**config.mk**
```make
export PLATFORM = ihp-sg13g2
export DESIGN_NAME = press_pulse_shaper
export DESIGN_NICKNAME = d
export VERILOG_FILES = /design/src/rtl/press_pulse_shaper.sv
export SDC_FILE = /design/constraint.sdc
export NUM_CORES = 1
export LEC_CHECK = 0
export ABC_AREA = 1
export ABC_CLOCK_PERIOD_IN_PS = 5000
export BUFFER_PORTS_ARGS = -buffer_cell sg13g2_buf_1
export CAP_MARGIN = 10
export CELL_PAD_IN_SITES_DETAIL_PLACEMENT = 2
export CELL_PAD_IN_SITES_GLOBAL_PLACEMENT = 2
export CORE_MARGIN = 22
export CORE_UTILIZATION = 30
export CTS_CLUSTER_DIAMETER = 50
export CTS_CLUSTER_SIZE = 5
export DETAILED_ROUTE_END_ITERATION = 8
export PLACE_DENSITY = 0.69
export SYNTH_ARGS = -nofsm -noshare
export SYNTH_HDL_FRONTEND = slang
export SYNTH_SLANG_ARGS = --single-unit
export TNS_END_PERCENT = 1
```
**constraint.sdc**
```tcl
create_clock -name clk -period 5 [get_ports clk]
set_input_delay 1 -clock clk [delete_from_list [all_inputs] [get_ports clk]]
set_output_delay 1 -clock clk [all_outputs]
set_load 0.05 [all_outputs]
```
**src/rtl/press_pulse_shaper.sv**
```systemverilog
// Replays single-cycle press events as HOLD_CYCLES-high / GAP_CYCLES-low pulses,
// queueing presses that arrive mid-pulse in a saturating pending counter.
module press_pulse_shaper #(
  parameter int HOLD_CYCLES = 1000,
  parameter int GAP_CYCLES  = 1000,
  parameter int CNT_W       = 16,
  parameter int PEND_W      = 4
) (
  input  logic              clk,
  input  logic              rst,
  input  logic              pulse_in,
  input  logic              clr_ovf,
  output logic              pulse_out,
  output logic              busy,
  output logic [PEND_W-1:0] pending,
  output logic              overflow
);

  typedef enum logic [1:0] {IDLE, HIGH, LOW} state_t;

  localparam logic [CNT_W-1:0]  HOLD_LD  = CNT_W'(HOLD_CYCLES - 1);
  localparam logic [CNT_W-1:0]  GAP_LD   = CNT_W'(GAP_CYCLES - 1);
  localparam logic [PEND_W-1:0] PEND_MAX = '1;

  state_t            state_q, state_d;
  logic [CNT_W-1:0]  timer_q, timer_d;
  logic [PEND_W-1:0] pend_q, pend_d;
  logic              ovf_q, ovf_d;
  logic              pulse_q, busy_q;
  logic              accept, drop;

  always_comb begin
    state_d = state_q;
    timer_d = timer_q;
    pend_d  = pend_q;
    accept  = 1'b0;
    drop    = 1'b0;
    case (state_q)
      IDLE: begin
        if (pulse_in) begin
          state_d = HIGH;
          timer_d = HOLD_LD;
        end
      end
      HIGH: begin
        accept = pulse_in;
        if (timer_q == '0) begin
          state_d = LOW;
          timer_d = GAP_LD;
        end else begin
          timer_d = timer_q - 1'b1;
        end
      end
      LOW: begin
        if (timer_q == '0) begin
          // A press landing on the final gap cycle either restarts directly or
          // cancels against the queued event being consumed.
          if (pend_q != '0) begin
            state_d = HIGH;
            timer_d = HOLD_LD;
            if (!pulse_in) pend_d = pend_q - 1'b1;
          end else if (pulse_in) begin
            state_d = HIGH;
            timer_d = HOLD_LD;
          end else begin
            state_d = IDLE;
          end
        end else begin
          timer_d = timer_q - 1'b1;
          accept  = pulse_in;
        end
      end
      default: begin
        state_d = IDLE;
        timer_d = '0;
      end
    endcase

    if (accept) begin
      if (pend_q == PEND_MAX) drop = 1'b1;
      else                    pend_d = pend_q + 1'b1;
    end

    ovf_d = drop | (ovf_q & ~clr_ovf);
  end

  always_ff @(posedge clk or posedge rst) begin
    if (rst) begin
      state_q <= IDLE;
      timer_q <= '0;
      pend_q  <= '0;
      ovf_q   <= 1'b0;
      pulse_q <= 1'b0;
      busy_q  <= 1'b0;
    end else begin
      state_q <= state_d;
      timer_q <= timer_d;
      pend_q  <= pend_d;
      ovf_q   <= ovf_d;
      pulse_q <= (state_d == HIGH);
      busy_q  <= (state_d != IDLE);
    end
  end

  assign pulse_out = pulse_q;
  assign busy      = busy_q;
  assign pending   = pend_q;
  assign overflow  = ovf_q;

endmodule

```
==> impl_metrics.py <==
metrics = {
    "grt": {
        "antenna_found_initial": 0,
        "use_metal4_pct": 0,
        "grtUsagemetal2_pct": 9.63,
        "grt_util_all_layers_pct": 3.78,
        "grt_max_degree": 9,
        "grt_use_metal3_pct": 5.93,
        "grt_pass1_wl_mm": 7.54,
        "grt_remaining_overflow": 0,
        "grt_pass1_vias": 1253,
        "grt.busiest_layer": "Metal2",
    },
    "die": {
        "fp.dieH_um": 133,
        "num_rows": 23,
        "die_w_um": 133,
        "ios": 11,
        "tapCellCount": 0,
        "die_area_um2": 17700,
        "core_um2": 7720,
        "start_util_pct": 30.8,
    },
    "yosys": {
        "synthCells": 171,
        "ys_warn_count": 1,
        "ys_types": 21,
        "yosysSeqAreaShare_pct": 49.5,
        "avgSynthCellArea_um2": 13.9,
        "synthTopCellsByArea": "dfrbpq_1 (50%), nand2_1 (13%), o21ai_1 (8.0%), inv_1 (6.0%), nand3_1 (5.3%)",
        "synth-seq-cells": 24,
        "synth_nets": 175,
        "yosys.area.top_type_share_pct": 49.5,
        "synth_top_cell_by_area": "dfrbpq_1",
        "netlist_area_um2": 2380,
    },
    "route": {
        "metal4RoutedLength_um": 21,
        "wl_per_cell_um": 24.1,
        "wl_metal2_mm": 2.49,
        "drtIter0Drc": 28,
        "via_count": 1122,
        "viasPerCell": 5.87,
        "routed_wl_mm": 4.60,
        "final_antenna_net_count": 0,
        "routed-wl-metal3_mm": 2.06,
        "drc_errors": 0,
        "first_pass_iters": 3,
    },
    "clocking": {
        "cts_resized": 0,
        "cts_made_buffers": 5,
        "cts_buffer_depth": 2,
        "cts_tree": "done",
        "postCtsSetupBuffers": 0,
        "clkLatencyLatePin_ns": 0.19,
        "cts_root_buffer": "buf_4",
        "clk_pin_slew_ns": 0.05,
        "postCtsHoldBufs": 0,
        "cts_sinks": 24,
        "htree_levels": 2,
    },
    "sta": {
        "skew_ns": 0.00603,
        "finalSetupViolCount": 0,
        "fin_crit_sh_pct": 47.9,
        "drv_fanout": 0,
        "timing.final.crit_period_ns": 2.39,
        "worst_slack_ns": 2.61,
        "rsz0062_at_grt": "no",
        "hold_viol_final": 0,
        "slew-limit-headroom_pct": 90.0,
        "tightest_slew_ns": 0.250,
        "timing.final.max_slew_violations": 0,
        "fmaxAchievable_mhz": 418,
        "tns_ns": 0,
    },
    "cells_and_area": {
        "fillCellCount": 560,
        "fin_nets": 197,
        "seq_area_um2": 1180,
        "layout.cells.non_filler": 191,
        "antennaDiodeCount": 0,
        "multiInputGateArea_um2": 1040,
        "layout_common_cells": "nand2_1 (42), inv_1 (26), dfrbpq_1 (24)",
        "final_common_cell": "nand2_1",
        "drive_above_1_share_pct": 7.85,
        "synthToLayoutAreaGrowth_pct": 7.56,
    },
    "run_status": {
        "status": "finished, final reports clean",
    },
    "setup_path": {
        "start_kind": "flop",
        "endpoint_kind": "flop",
        "required_ns": 5.07,
        "cp_max_fo": 8,
        "path_class": "flop to flop",
        "worstPathArrival_ns": 2.46,
    },
    "pwr": {
        "powerDensity_nw_per_um2": 157,
        "ir_worst_vdd_mv": 1.15,
        "p_leak_uw": 0.325,
    },
    "placed_design": {
        "gp_congestion": 0.472,
        "dpl.hpwl_mm": 3.64,
        "place_inst": 186,
        "io_buffers": 10,
        "dp_worst_setup_slack_ns": 2.61,
    },
    "worst_hold_path": {
        "hp-class": "flop to flop",
    },
    "run": {
        "drv_cap": 0,
    },
}
## cell type report
| type | count | area share (%) |
|---|---|---|
| flip-flops and latches | 24 | 46.0 |
| clock buffers | 5 | 2.84 |
| repair buffers | 16 | 4.55 |
| multi-input cells | 119 | 40.8 |
| inverters | 27 | 5.82 |
## power by group
group | total, uW | internal [uW] | switching, uW
registers | 266 | 257 | 9.31
logic | 55.1 | 15.6 | 39.5
clock network | 79.2 | 36.9 | 41.9
## layer usage
metal / part of all wire [%] / up-vias
Metal1: - / 602
Metal4: 0.46 / 3
Metal5: 0.65 / -
Metal3: 45 / 5
Metal2: 54 / 512
## metrics by stage
stage	area (um2)	hold slack, ns	power [uW]	utilization, %
final	2550	0.276	401	33.1
after detailed placement	2480	0.268	326	32.2
after global placement	2480	0.268	323	32.2
after floorplan	2380	0.249	308	-
after CTS	2550	0.283	405	33.1
after global routing	2550	0.298	418	33.1
## worst max-delay path, stage by stage (launching register included)
cell	delay [ns]
dfrbpq_1	0.21
nor2_2	0.10
nand3_1	0.20
nor3_2	0.18
nand3_1	0.22
nor3_2	0.17
nand3_1	0.20
nor3_2	0.16
nand3_1	0.26
nor2_2	0.20
o21ai_1	0.14
buf_1	0.17
nand3_1	0.07
## cell usage after synthesis
library cell  count
nand2_2           4
and2_1            2
inv_1            26
nor3_2            3
dfrbpq_1         24
nand3_1          14
buf_2             1
xnor2_1           1
nor2_2            2
nor3_1            1
a21o_1            4
inv_2             1
nand4_1           1
nand2b_1          6
nor2_1           12
nor4_1            1
nor2b_1           2
nand3b_1          1
o21ai_1          21
a21oi_1           2
nand2_1          42
## flip-flops by register name, summed over array words and instances (netlist names)
name	cells
busy	1
overflow	1
pending	4
state_q	2
timer_q	16
## cells by family after synthesis
family / Yosys count / synth area share [%]
buffers and inverters: 28 / 6.65
AND/OR/NAND/NOR: 91 / 32.3
XOR/XNOR: 1 / 0.611
flip-flops: 24 / 49.5
AO/OA/AOI/OAI: 27 / 10.9
## path summary, 6_finish.rpt
| path | from | end | slack [ns] | depth (start not counted) |
|---|---|---|---|---|
| worst max-delay path | timer_q[0] | timer_q[6] | 2.61 | 12 |
| worst min-delay path | timer_q[15] | timer_q[15] | 0.28 | 2 |
| worst max register to register | timer_q[0] | timer_q[6] | 2.61 | 12 |
| worst min register to register | timer_q[15] | timer_q[15] | 0.28 | 2 |
| max in group asynchronous | rst | pending[1] | 3.35 | 4 |
| min in group asynchronous | rst | timer_q[5] | 1.15 | 2 |
Power figures use the tool's default switching activity.
